`config.mk`:
```
export PLATFORM = ihp-sg13g2
export DESIGN_NAME = lvt_2w4r_select
export DESIGN_NICKNAME = d
export VERILOG_FILES = /design/src/rtl/lvt_2w4r_select.sv
export SDC_FILE = /design/constraint.sdc
export NUM_CORES = 1
export LEC_CHECK = 0
export ABC_AREA = 1
export BUFFER_PORTS_ARGS = -buffer_cell sg13g2_buf_2
export CORE_MARGIN = 20
export CORE_UTILIZATION = 51
export CTS_CLUSTER_SIZE = 4
export DETAILED_ROUTE_END_ITERATION = 8
export PLACE_DENSITY = 0.9
export RECOVER_POWER = 100
export REMOVE_ABC_BUFFERS = 1
export SLEW_MARGIN = 10
export SYNTH_ARGS = -nofsm -noshare
export SYNTH_HDL_FRONTEND = slang
export SYNTH_SLANG_ARGS = --single-unit
```
`constraint.sdc`:
```
create_clock -name clock -period 3.1 [get_ports clock]
set_input_delay 0.155 -clock clock [delete_from_list [all_inputs] [get_ports clock]]
set_output_delay 0.155 -clock clock [all_outputs]
set_load 0.02 [all_outputs]
```
`src/rtl/lvt_2w4r_select.sv`:
```
// Live Value Table and read-select stage for a 2-write/4-read register file
// built from two 1-write/4-read banks (write port 0 -> bank 0, port 1 -> bank 1).
module lvt_2w4r_select #(
    parameter int DATA_WIDTH = 32,
    parameter int ADDR_WIDTH = 4,
    parameter bit BYPASS     = 1'b1
) (
    input  logic                  clock,
    input  logic                  reset_n,
    input  logic                  we_0,
    input  logic [ADDR_WIDTH-1:0] write_addr_0,
    input  logic [DATA_WIDTH-1:0] write_data_0,
    input  logic                  we_1,
    input  logic [ADDR_WIDTH-1:0] write_addr_1,
    input  logic [DATA_WIDTH-1:0] write_data_1,
    input  logic [ADDR_WIDTH-1:0] read_addr_0,
    input  logic [ADDR_WIDTH-1:0] read_addr_1,
    input  logic [ADDR_WIDTH-1:0] read_addr_2,
    input  logic [ADDR_WIDTH-1:0] read_addr_3,
    input  logic [DATA_WIDTH-1:0] bank0_data_0,
    input  logic [DATA_WIDTH-1:0] bank0_data_1,
    input  logic [DATA_WIDTH-1:0] bank0_data_2,
    input  logic [DATA_WIDTH-1:0] bank0_data_3,
    input  logic [DATA_WIDTH-1:0] bank1_data_0,
    input  logic [DATA_WIDTH-1:0] bank1_data_1,
    input  logic [DATA_WIDTH-1:0] bank1_data_2,
    input  logic [DATA_WIDTH-1:0] bank1_data_3,
    output logic [DATA_WIDTH-1:0] read_data_0,
    output logic [DATA_WIDTH-1:0] read_data_1,
    output logic [DATA_WIDTH-1:0] read_data_2,
    output logic [DATA_WIDTH-1:0] read_data_3,
    output logic                  collision,
    output logic [15:0]           collision_count
);

    localparam int DEPTH = 1 << ADDR_WIDTH;

    logic [DEPTH-1:0]      lvt_q, lvt_d;
    logic [DEPTH-1:0]      written_q, written_d;
    logic                  collision_q, collision_d;
    logic [15:0]           count_q, count_d;

    logic [ADDR_WIDTH-1:0] raddr [4];
    logic [DATA_WIDTH-1:0] bank0 [4];
    logic [DATA_WIDTH-1:0] bank1 [4];
    logic [DATA_WIDTH-1:0] rdata [4];

    // Port 1 is applied last so it owns the entry when both ports hit one address.
    always_comb begin
        lvt_d     = lvt_q;
        written_d = written_q;
        if (we_0) begin
            lvt_d[write_addr_0]     = 1'b0;
            written_d[write_addr_0] = 1'b1;
        end
        if (we_1) begin
            lvt_d[write_addr_1]     = 1'b1;
            written_d[write_addr_1] = 1'b1;
        end
        collision_d = we_0 & we_1 & (write_addr_0 == write_addr_1);
        count_d     = count_q;
        if (collision_d && (count_q != 16'hFFFF)) begin
            count_d = count_q + 16'd1;
        end
    end

    always_ff @(posedge clock or negedge reset_n) begin
        if (!reset_n) begin
            lvt_q       <= '0;
            written_q   <= '0;
            collision_q <= 1'b0;
            count_q     <= '0;
        end else begin
            lvt_q       <= lvt_d;
            written_q   <= written_d;
            collision_q <= collision_d;
            count_q     <= count_d;
        end
    end

    assign raddr[0] = read_addr_0;
    assign raddr[1] = read_addr_1;
    assign raddr[2] = read_addr_2;
    assign raddr[3] = read_addr_3;
    assign bank0[0] = bank0_data_0;
    assign bank0[1] = bank0_data_1;
    assign bank0[2] = bank0_data_2;
    assign bank0[3] = bank0_data_3;
    assign bank1[0] = bank1_data_0;
    assign bank1[1] = bank1_data_1;
    assign bank1[2] = bank1_data_2;
    assign bank1[3] = bank1_data_3;

    // Forwarding priority matches the write-collision rule, so the bypassed
    // value is exactly what the LVT will select on the following cycle.
    always_comb begin
        for (int k = 0; k < 4; k++) begin
            rdata[k] = lvt_q[raddr[k]] ? bank1[k] : bank0[k];
            if (BYPASS) begin
                if (we_1 && (write_addr_1 == raddr[k])) begin
                    rdata[k] = write_data_1;
                end else if (we_0 && (write_addr_0 == raddr[k])) begin
                    rdata[k] = write_data_0;
                end
            end
        end
    end

    assign read_data_0     = rdata[0];
    assign read_data_1     = rdata[1];
    assign read_data_2     = rdata[2];
    assign read_data_3     = rdata[3];
    assign collision       = collision_q;
    assign collision_count = count_q;

    we_known_a: assert property (@(posedge clock) disable iff (!reset_n)
        !$isunknown({we_0, we_1}));

endmodule

```
==> impl_metrics.py, run 1 <==
metrics = {
    "timing": {
        "rsz0062_at_grt": "false",
        "finalHoldViolCount": 0,
        "slew_headroom_pct": 70.4,
        "fin_skew_ns": 0.00114,
        "tightestPinTransition_ns": 0.741,
        "drv_fanout": 0,
        "setup_viol": 0,
        "holdWs_ns": 0.195,
        "fin_crit_sh_pct": 81.2,
        "max_freq_ghz": 0.397,
        "drv_slew": 0,
        "period_minus_slack_ns": 2.52,
    },
    "synthesis": {
        "ys_seq_area_share_pct": 13.5,
        "post_synth.cell_area_avg_um2": 10.3,
        "synth_seq_cells": 33,
        "synth_cells": 1168,
        "yosys_warnings": 1,
        "yosysUniqueCellTypes": 23,
        "netlist_area_mm2": 0.0120,
    },
    "detailed_routing": {
        "vias": 11500,
        "drt_first_pass_iters": 5,
        "drt_iter0_drc": 1430,
        "wl_metal3_um": 27600,
        "wl_metal2_um": 24500,
        "antenna_left": 0,
        "wl_um": 59800,
        "viasPerCell": 6.74,
        "wl_metal4_um": 6930,
        "top_layer": "Metal5",
        "drc": 0,
        "routedWlPerCell_um": 34.9,
    },
    "global_routing": {
        "grt_pass1_vias": 10300,
        "grt_usage_pct": 19.9,
        "antenna_found_initial": 0,
        "grt_max_degree": 9,
        "grt_overflow": 0,
        "grt_pass1_wl_um": 81700,
    },
    "power_and_ir_drop": {
        "total_power_mw": 2.37,
        "vdd_drop_max_uv": 3140,
        "leakage_nw": 470,
        "p_per_area_mw_per_mm2": 142,
    },
    "worst_setup_path": {
        "critPathSlowestCell": "nand3_1",
        "critPathRequiredTime_ns": 3.15,
        "crit_fanout": 8,
        "path_class": "reg2reg",
        "endpoint_kind": "flip-flop",
        "arrival_ns": 2.57,
        "cp_cell_sequence": "nand2_1 -> nor3_2 -> nand4_1 -> nor3_1 -> nand3_1 -> nor3_2 -> nand3_1 -> nand2_2 -> buf_1 -> nand2_1 -> nand2_2",
        "critical_path.startpoint_type": "flip-flop",
        "slowest_delay_ns": 0.32,
    },
    "placement": {
        "place_congestion": 0.676,
        "dp.cells": 1696,
        "dpl.hpwl_um": 52400,
        "portBuffers": 492,
    },
    "clock_tree": {
        "clockBufferDepth": 2,
        "cts_tree": "done",
        "htreeDepth": 3,
        "ctsHoldBuffers": 0,
        "cts.clk_slew.worst_paths_ns": 0.03,
        "cts.sinks": 33,
        "insertion_delay_ns": 0.17,
        "post_cts_resized": 0,
        "postCtsSetupRepairBufs": 0,
        "cts_buffers": 9,
        "ctsRootBufferMaster": "buf_8",
    },
    "floorplanning": {
        "io_pins": 493,
        "design.core.area_mm2": 0.0226,
        "dieArea_mm2": 0.0374,
        "core.rowCount": 39,
        "start_util_pct": 53.2,
        "fp.dieH_um": 193,
        "tap_cells": 0,
        "die_x_um": 193,
    },
    "cells_and_area": {
        "final_nets": 2055,
        "drive_gt1_share_pct": 21.7,
        "finalNonFillerCells": 1712,
        "fin_util_pct": 73.7,
        "area_growth_pct": 38.6,
        "layout_common_cells": "buf_2 (347), buf_1 (292), a21oi_1 (163), a22oi_1 (136), nor2_1 (136)",
        "antenna_cells": 0,
        "final_common_cell": "buf_2",
    },
    "status": {
        "status": "completed",
    },
    "flow_run": {
        "maxCapViolCount": 0,
    },
    "min_path": {
        "hp-class": "in2async",
    },
}
## per-layer routing
layer	track usage, %	vias up
Metal1	-	5159
Metal2	45.6	5272
Metal3	32.5	1050
Metal4	2.45	65
Metal5	0.408	-
## power breakdown
part | internal, mW | total, mW | switching (mW)
registers | 0.648 | 0.699 | 0.0515
logic | 0.502 | 1.33 | 0.826
clock network | 0.219 | 0.342 | 0.122
total | 1.37 | 2.37 | 1.00
## cells in the mapped netlist, drive strengths merged
cell type / n / area, um2
a21oi: 163 / 1480
a221oi: 2 / 29.0
a22oi: 136 / 1480
buf: 111 / 853
dfrbpq: 33 / 1620
inv: 83 / 452
nand2: 82 / 675
nand2b: 130 / 1180
nand3: 61 / 553
nand3b: 129 / 1640
nand4: 5 / 54.4
nor2: 136 / 987
nor2b: 5 / 45.4
nor3: 5 / 67.1
nor4: 2 / 21.8
o21ai: 66 / 599
xnor2: 12 / 174
xor2: 7 / 102
## state kept, by name (all words and copies together) (netlist names)
register / count
collision: 1
lvt_q: 16
collision_count: 16
## kinds of logic after synthesis
group	Yosys count	synth area share [%]
buffers and inverters	194	10.9
and+or+nand+nor	555	43.5
xor gates and xnor gates	19	2.30
AOI/OAI and AO/OA	367	29.8
DFF	33	13.5
## worst paths after layout
check / from / endpoint / slack (ns) / cells past startpoint
max in group asynchronous: reset_n / collision_count[1] / 2.15 / 4
worst max-delay path: collision_count[0] / collision_count[6] / 0.58 / 11
worst min-delay path: reset_n / collision_count[14] / 0.19 / 1
min in group clock: write_addr_1[3] / lvt_q[13] / 0.24 / 3
worst min register to register: lvt_q[3] / lvt_q[3] / 0.31 / 2
worst max register to register: collision_count[0] / collision_count[6] / 0.58 / 11
## critical path: cells and delay by family (launching register included)
kind	cells	cell delay, ns
simple gates	10	1.96
flops	1	0.23
buf+inv	1	0.21
## per-stage QoR
step | area, um2 | setup WS, ns | TNS (ns)
finish | 16600 | 0.583 | 0
floorplan | 11200 | -0.463 | -14.81
detailed placement | 16700 | 0.738 | 0
global placement | 16700 | 0.889 | 0
CTS | 16900 | 0.714 | 0
global route | 16600 | 0.276 | 0
## area by class of cell
| class | count | area, um2 |
|---|---|---|
| Sequential cell | 33 | 1620 |
| Multi-Input combinational cell | 941 | 9050 |
| Timing Repair Buffer | 639 | 5270 |
| Inverter | 83 | 452 |
| Clock inverter | 7 | 38.1 |
| Fill cell | 1213 | 5940 |
| Clock buffer | 9 | 212 |
Note: power is estimated with default switching activity, not from simulation.
==> run 2, diff against run 1 <==
--- a/config.mk
+++ b/config.mk
@@ -5,13 +5,13 @@
 export SDC_FILE = /design/constraint.sdc
 export NUM_CORES = 1
 export LEC_CHECK = 0
-export ABC_AREA = 1
+export ABC_AREA = 0
 export BUFFER_PORTS_ARGS = -buffer_cell sg13g2_buf_2
 export CORE_MARGIN = 20
-export CORE_UTILIZATION = 51
+export CORE_UTILIZATION = 47
 export CTS_CLUSTER_SIZE = 4
 export DETAILED_ROUTE_END_ITERATION = 8
-export PLACE_DENSITY = 0.9
+export PLACE_DENSITY = 0.83
 export RECOVER_POWER = 100
 export REMOVE_ABC_BUFFERS = 1
 export SLEW_MARGIN = 10
==> constraint.sdc (replaced) <==
create_clock -name clock -period 2.4 [get_ports clock]
set_input_delay 0.12 -clock clock [delete_from_list [all_inputs] [get_ports clock]]
set_output_delay 0.12 -clock clock [all_outputs]
set_load 0.02 [all_outputs]
==> run 2 against run 1 <==
Synthesized cell count decreased by 16%. Count of clock-buffer cells in the layout is the same. Via count shrank 16%. Critical path type is now in2out. Critical endpoint is now read_data_3[2]. Largest cell class unchanged.
==> impl_metrics.py, run 2 <==
metrics = {
    "status": {
        "status": "completed",
    },
    "timing": {
        "setup_tns_ns": 0,
        "fin_skew_ns": 0.00285,
        "rsz0062_at_grt": "false",
        "max_freq_ghz": 0.462,
        "slew_headroom_pct": 78.7,
        "tightestPinTransition_ns": 0.534,
        "period_minus_slack_ns": 2.16,
        "drv_slew": 0,
        "setup_viol": 0,
        "drv_fanout": 0,
        "finalHoldViolCount": 0,
        "fin_crit_sh_pct": 90.2,
    },
    "detailed_routing": {
        "drt_iter0_drc": 1047,
        "antenna_left": 0,
        "vias": 9750,
        "drt_first_pass_iters": 5,
        "routedWlPerCell_um": 37.3,
        "viasPerCell": 6.51,
        "drc": 0,
        "wl_um": 55800,
    },
    "synthesis": {
        "yosys.area_share.simple_pct": 23.6,
        "ys_seq_area_share_pct": 13.1,
        "yosysUniqueCellTypes": 32,
        "synthTopCellsByCount": "o21ai_1 (193), nand2b_1 (103), nor2_1 (100)",
        "synth_ff_type": "dfrbpq_1",
        "post_synth.cell_area_avg_um2": 12.6,
        "synth_seq_cells": 33,
        "yosysMostFrequentCell": "o21ai_1",
        "synth_top_area_cell": "o21ai_1",
        "ys_top_cells_by_area": "o21ai_1 (14%), dfrbpq_1 (13%), a221oi_1 (11%)",
        "netlist_area_mm2": 0.0123,
        "synth_cells": 977,
        "yosys_warnings": 1,
        "synth_top_area_share_pct": 14.2,
        "synth_compound_area_share_pct": 28.3,
        "synthMuxAreaShare_pct": 11.6,
        "synth_comb_area_leader": "compound AO/OA/AOI/OAI gates",
        "synth-xor-area-share_pct": 5.05,
    },
    "worst_setup_path": {
        "cp_cell_sequence": "buf_1 -> buf_1 -> xor2_1 -> nor4_1 -> nor2b_1 -> buf_1 -> buf_1 -> a221oi_1 -> buf_2",
        "cp_common_cell": "buf_1",
        "slowest_delay_ns": 0.38,
        "arrival_ns": 2.04,
        "critical_path.startpoint_type": "primary input",
        "crit_fanout": 8,
        "regToRegStartpoint": "collision_count[0]",
        "endpoint_kind": "primary output",
        "critPathSlowestCell": "nor4_1",
        "critPathRequiredTime_ns": 2.28,
        "rrSetupSlack_ns": 0.93,
        "r2r_cells": 5,
        "r2r-end": "collision_count[9]",
        "path_class": "in2out",
    },
    "cells_and_area": {
        "fin_util_pct": 61.6,
        "drive_gt1_share_pct": 24.8,
        "finalNonFillerCells": 1497,
        "final_nets": 1840,
        "final_common_cell": "buf_2",
        "antenna_cells": 0,
        "fin_area_mm2": 0.0158,
        "nFillCells": 1603,
        "area_growth_pct": 28.1,
        "layout_common_cells": "buf_2 (356), buf_1 (254), o21ai_1 (193), nand2b_1 (103), nor2_1 (100)",
    },
    "floorplanning": {
        "start_util_pct": 48.1,
        "core.rowCount": 42,
        "dieArea_mm2": 0.0408,
        "die_x_um": 202,
        "io_pins": 493,
        "tap_cells": 0,
        "fp.dieH_um": 202,
        "design.core.area_mm2": 0.0257,
    },
    "power_and_ir_drop": {
        "p_sw_mw": 1.76,
        "combPwrFrac_pct": 64.0,
        "power_frac_seq_pct": 24.3,
        "vdd_drop_max_uv": 4580,
        "p_per_area_mw_per_mm2": 237,
        "switching_share_pct": 47.0,
        "p_int_mw": 1.99,
        "clkPwrFrac_pct": 11.7,
        "leakage_nw": 681,
    },
    "placement": {
        "dp.cells": 1481,
        "dpl.hpwl_um": 49700,
        "placed_area_mm2": 0.0159,
        "place_congestion": 0.754,
        "portBuffers": 492,
    },
    "global_routing": {
        "grt_pass1_wl_um": 77800,
        "grt_pass1_vias": 9096,
        "grt_max_degree": 9,
        "grt_usage_pct": 17.3,
        "antenna_found_initial": 0,
        "grt_overflow": 0,
    },
    "clock_tree": {
        "ctsRootBufferMaster": "buf_8",
        "htreeDepth": 3,
        "cts_tree": "done",
        "clockBufferDepth": 2,
        "insertion_delay_ns": 0.17,
        "cts.sinks": 33,
        "post_cts_resized": 0,
        "cts.clk_slew.worst_paths_ns": 0.02,
        "cts_buffers": 9,
        "postCtsSetupRepairBufs": 0,
        "ctsHoldBuffers": 0,
    },
    "min_path": {
        "min_from": "write_addr_1[0]",
        "whs_endpoint": "lvt_q[12]",
        "hp-class": "in2reg",
        "whs_path_depth": 2,
    },
    "flow_run": {
        "maxCapViolCount": 0,
    },
}
## run 2: worst max path at each step
stage | cells past startpoint | endpoint | from
detailed placement | 9 | read_data_3[2] | write_addr_0[0]
CTS | 9 | read_data_3[2] | write_addr_0[0]
global route | 9 | read_data_3[2] | write_addr_0[0]
floorplan | 5 | read_data_2[0] | write_addr_1[0]
finish | 9 | read_data_3[2] | write_addr_0[0]
global placement | 9 | read_data_3[25] | write_addr_0[0]
## run 2: area by class of cell
cell class                 instances  area (um2)  share of cell area [%]
multi-input combinational        759        8440                    53.3
timing repair buffer             611        5090                    32.2
sequential                        33        1620                    10.2
inverter                          78         428                    2.71
clock buffer                       9         212                    1.34
clock inverter                     7        38.1                   0.241
## run 2: cell families (layout without fill, tap and decap cells)
kind of cell	Yosys count	count (layout)
simple gates	334	334
mux	56	56
compound gates	326	326
xor+xnor	43	43
flops	33	33
buf+inv	185	705
## run 2: per-stage QoR
step | power [mW] | hold slack, ns | worst slack [ns]
2_1_floorplan | 2.17 | 0.201 | -0.237
3_3_place_gp | 3.35 | 0.295 | 0.494
3_5_place_dp | 3.38 | 0.298 | 0.472
4_1_cts | 3.83 | 0.194 | 0.462
5_1_grt | 3.92 | 0.213 | 0.176
6_report | 3.75 | 0.210 | 0.235
## run 2: worst max-delay path: cells and delay by family
kind	cells	cell delay, ns
buffers and inverters	5	0.94
and+or+nand+nor	2	0.64
AOI/OAI and AO/OA	1	0.23
xor gates and xnor gates	1	0.11
## run 2: metal layers
layer | wire [um] | track usage [%]
Metal2 | 25100 | 40.7
Metal3 | 25700 | 28.1
Metal4 | 4550 | 1.56
Metal5 | 492 | 0.472
## run 2: power by group through the flow
stage | combinational [mW] | sequential (mW) | clock, mW
3_3_place_gp | 2.44 | 0.907 | 0
4_1_cts | 2.48 | 0.906 | 0.444
2_1_floorplan | 1.29 | 0.887 | 0
3_5_place_dp | 2.47 | 0.912 | 0
6_report | 2.40 | 0.910 | 0.438
5_1_grt | 2.54 | 0.917 | 0.464
==> run 3, diff against run 2 <==
==> constraint.sdc (replaced) <==
create_clock -name clock -period 2.4 [get_ports clock]
set_input_delay 0.24 -clock clock [delete_from_list [all_inputs] [get_ports clock]]
set_output_delay 0.24 -clock clock [all_outputs]
set_load 0.02 [all_outputs]
==> run 3 against run 2 <==
Register-to-register slack is essentially flat. Combinational power is essentially flat. Critical path depth is the same. Global-route usage shrank 0.25 points. Largest power group unchanged. Clock skew grew 0.0014 ns. Final area grew 0.60%.
==> impl_metrics.py, run 3 (synthesized netlist as in run 2, its figures left out) <==
metrics = {
    "detailed_routing": {
        "wl_metal3_um": 25300,
        "wl_um": 55200,
        "vias": 9805,
        "wl_metal2_um": 24700,
        "drt_first_pass_iters": 5,
        "routedWlPerCell_um": 36.6,
        "wl_metal4_um": 4720,
        "antenna_left": 0,
        "drt_iter0_drc": 942,
        "drc": 0,
        "viasPerCell": 6.51,
    },
    "placement": {
        "dp.cells": 1490,
        "place_congestion": 0.750,
        "dpl.hpwl_um": 49100,
        "place_ws_ns": 0.254,
        "portBuffers": 492,
    },
    "clock_tree": {
        "cts_buffers": 9,
        "post_cts_resized": 0,
        "htreeDepth": 3,
        "ctsRootBufferMaster": "buf_8",
        "ctsHoldBuffers": 0,
        "insertion_delay_ns": 0.17,
        "cts_tree": "done",
        "clockBufferDepth": 2,
        "cts.clk_slew.worst_paths_ns": 0.02,
        "postCtsSetupRepairBufs": 0,
        "cts.sinks": 33,
    },
    "timing": {
        "fin_crit_sh_pct": 91.9,
        "setup_ws_ns": 0.194,
        "slew_headroom_pct": 82.4,
        "drv_fanout": 0,
        "rsz0062_at_grt": "false",
        "finalHoldViolCount": 0,
        "max_freq_ghz": 0.453,
        "period_minus_slack_ns": 2.21,
        "drv_slew": 0,
        "tightestPinTransition_ns": 0.442,
        "holdWs_ns": 0.300,
        "setup_viol": 0,
        "fin_skew_ns": 0.00428,
    },
    "floorplanning": {
        "die_x_um": 202,
        "fp.dieH_um": 202,
        "dieArea_mm2": 0.0408,
        "io_pins": 493,
        "core.rowCount": 42,
        "start_util_pct": 48.1,
        "design.core.area_mm2": 0.0257,
        "tap_cells": 0,
    },
    "cells_and_area": {
        "final_common_cell": "buf_2",
        "final_nets": 1849,
        "finalNonFillerCells": 1506,
        "area_growth_pct": 28.9,
        "nFillCells": 1540,
        "layout_common_cells": "buf_2 (355), buf_1 (261), o21ai_1 (193), nand2b_1 (103), nor2_1 (100)",
        "multi_input_area_mm2": 0.00844,
        "antenna_cells": 0,
        "seq_area_mm2": 0.00162,
        "fin_util_pct": 62.0,
        "drive_gt1_share_pct": 24.8,
    },
    "global_routing": {
        "grt_pass1_vias": 9262,
        "grt_max_degree": 9,
        "grt_usage_pct": 17.1,
        "grt_pass1_wl_um": 77300,
        "antenna_found_initial": 0,
        "grt_overflow": 0,
    },
    "power_and_ir_drop": {
        "p_per_area_mw_per_mm2": 237,
        "total_power_mw": 3.77,
        "vdd_drop_max_uv": 6450,
        "leakage_nw": 690,
    },
    "worst_setup_path": {
        "crit_family": "buffers and inverters",
        "critical_path.startpoint_type": "primary input",
        "regToRegStartpoint": "collision_count[1]",
        "endpoint_kind": "primary output",
        "critPathRequiredTime_ns": 2.16,
        "path_buf_inv": 4,
        "r2r-end": "collision_count[11]",
        "critPathSlowestCell": "nand3_1",
        "path_class": "in2out",
        "crit_fanout": 8,
        "slowest_delay_ns": 0.34,
        "cp_common_cell": "buf_1",
        "cp_cell_sequence": "buf_2 -> xor2_1 -> nor3_2 -> nand3_1 -> and2_1 -> buf_1 -> buf_1 -> a221oi_1 -> buf_1",
        "r2r_cells": 5,
        "rrSetupSlack_ns": 0.93,
        "arrival_ns": 1.97,
    },
    "min_path": {
        "whs_endpoint": "collision_count[3]",
        "whs_path_depth": 1,
        "min_from": "collision_count[3]",
        "hp-class": "reg2reg",
    },
    "status": {
        "status": "completed",
    },
    "flow_run": {
        "maxCapViolCount": 0,
    },
}
run 3: cell count changes in the layout (fill, tap and decap cells not counted):
cell   change
buf_8      +1
buf_2      -1
buf_4      +2
buf_1      +7
run 3: worst max path at each step:
stage	startpoint	slack (ns)	to	depth (start not counted)
floorplan	write_addr_1[0]	-0.48	read_data_2[0]	5
global placement	read_addr_1[2]	0.36	read_data_1[13]	9
detailed placement	write_addr_1[1]	0.25	read_data_1[18]	9
CTS	write_addr_1[1]	0.25	read_data_1[18]	9
global route	write_addr_1[1]	0.08	read_data_1[18]	9
finish	write_addr_1[1]	0.19	read_data_1[18]	9
run 3: per-layer routing:
layer | GRT usage (%) | part of all wire, % | vias up
Metal3 | 27.9 | 46 | 666
Metal2 | 40.1 | 45 | 4547
Metal1 | - | - | 4568
Metal5 | 0.447 | 0.81 | -
Metal4 | 1.25 | 8.5 | 24
run 3: through the flow:
step | area (um2) | setup TNS (ns)
2_1_floorplan | 10500 | -15.28
3_3_place_gp | 16000 | 0
3_5_place_dp | 16000 | 0
4_1_cts | 16200 | 0
5_1_grt | 15900 | 0
6_report | 15900 | 0
run 3: final cells by class:
class,instances,share of cell area [%]
multi-input cells,759,53.0
repair buffers,620,32.6
flip-flops and latches,33,10.2
inverters,78,2.69
clock buffers,9,1.33
clock inverters,7,0.239
run 3: power by group:
part           internal [mW]  switching, mW
Sequential             0.831         0.0737
Clock                  0.283          0.160
Combinational          0.884           1.54
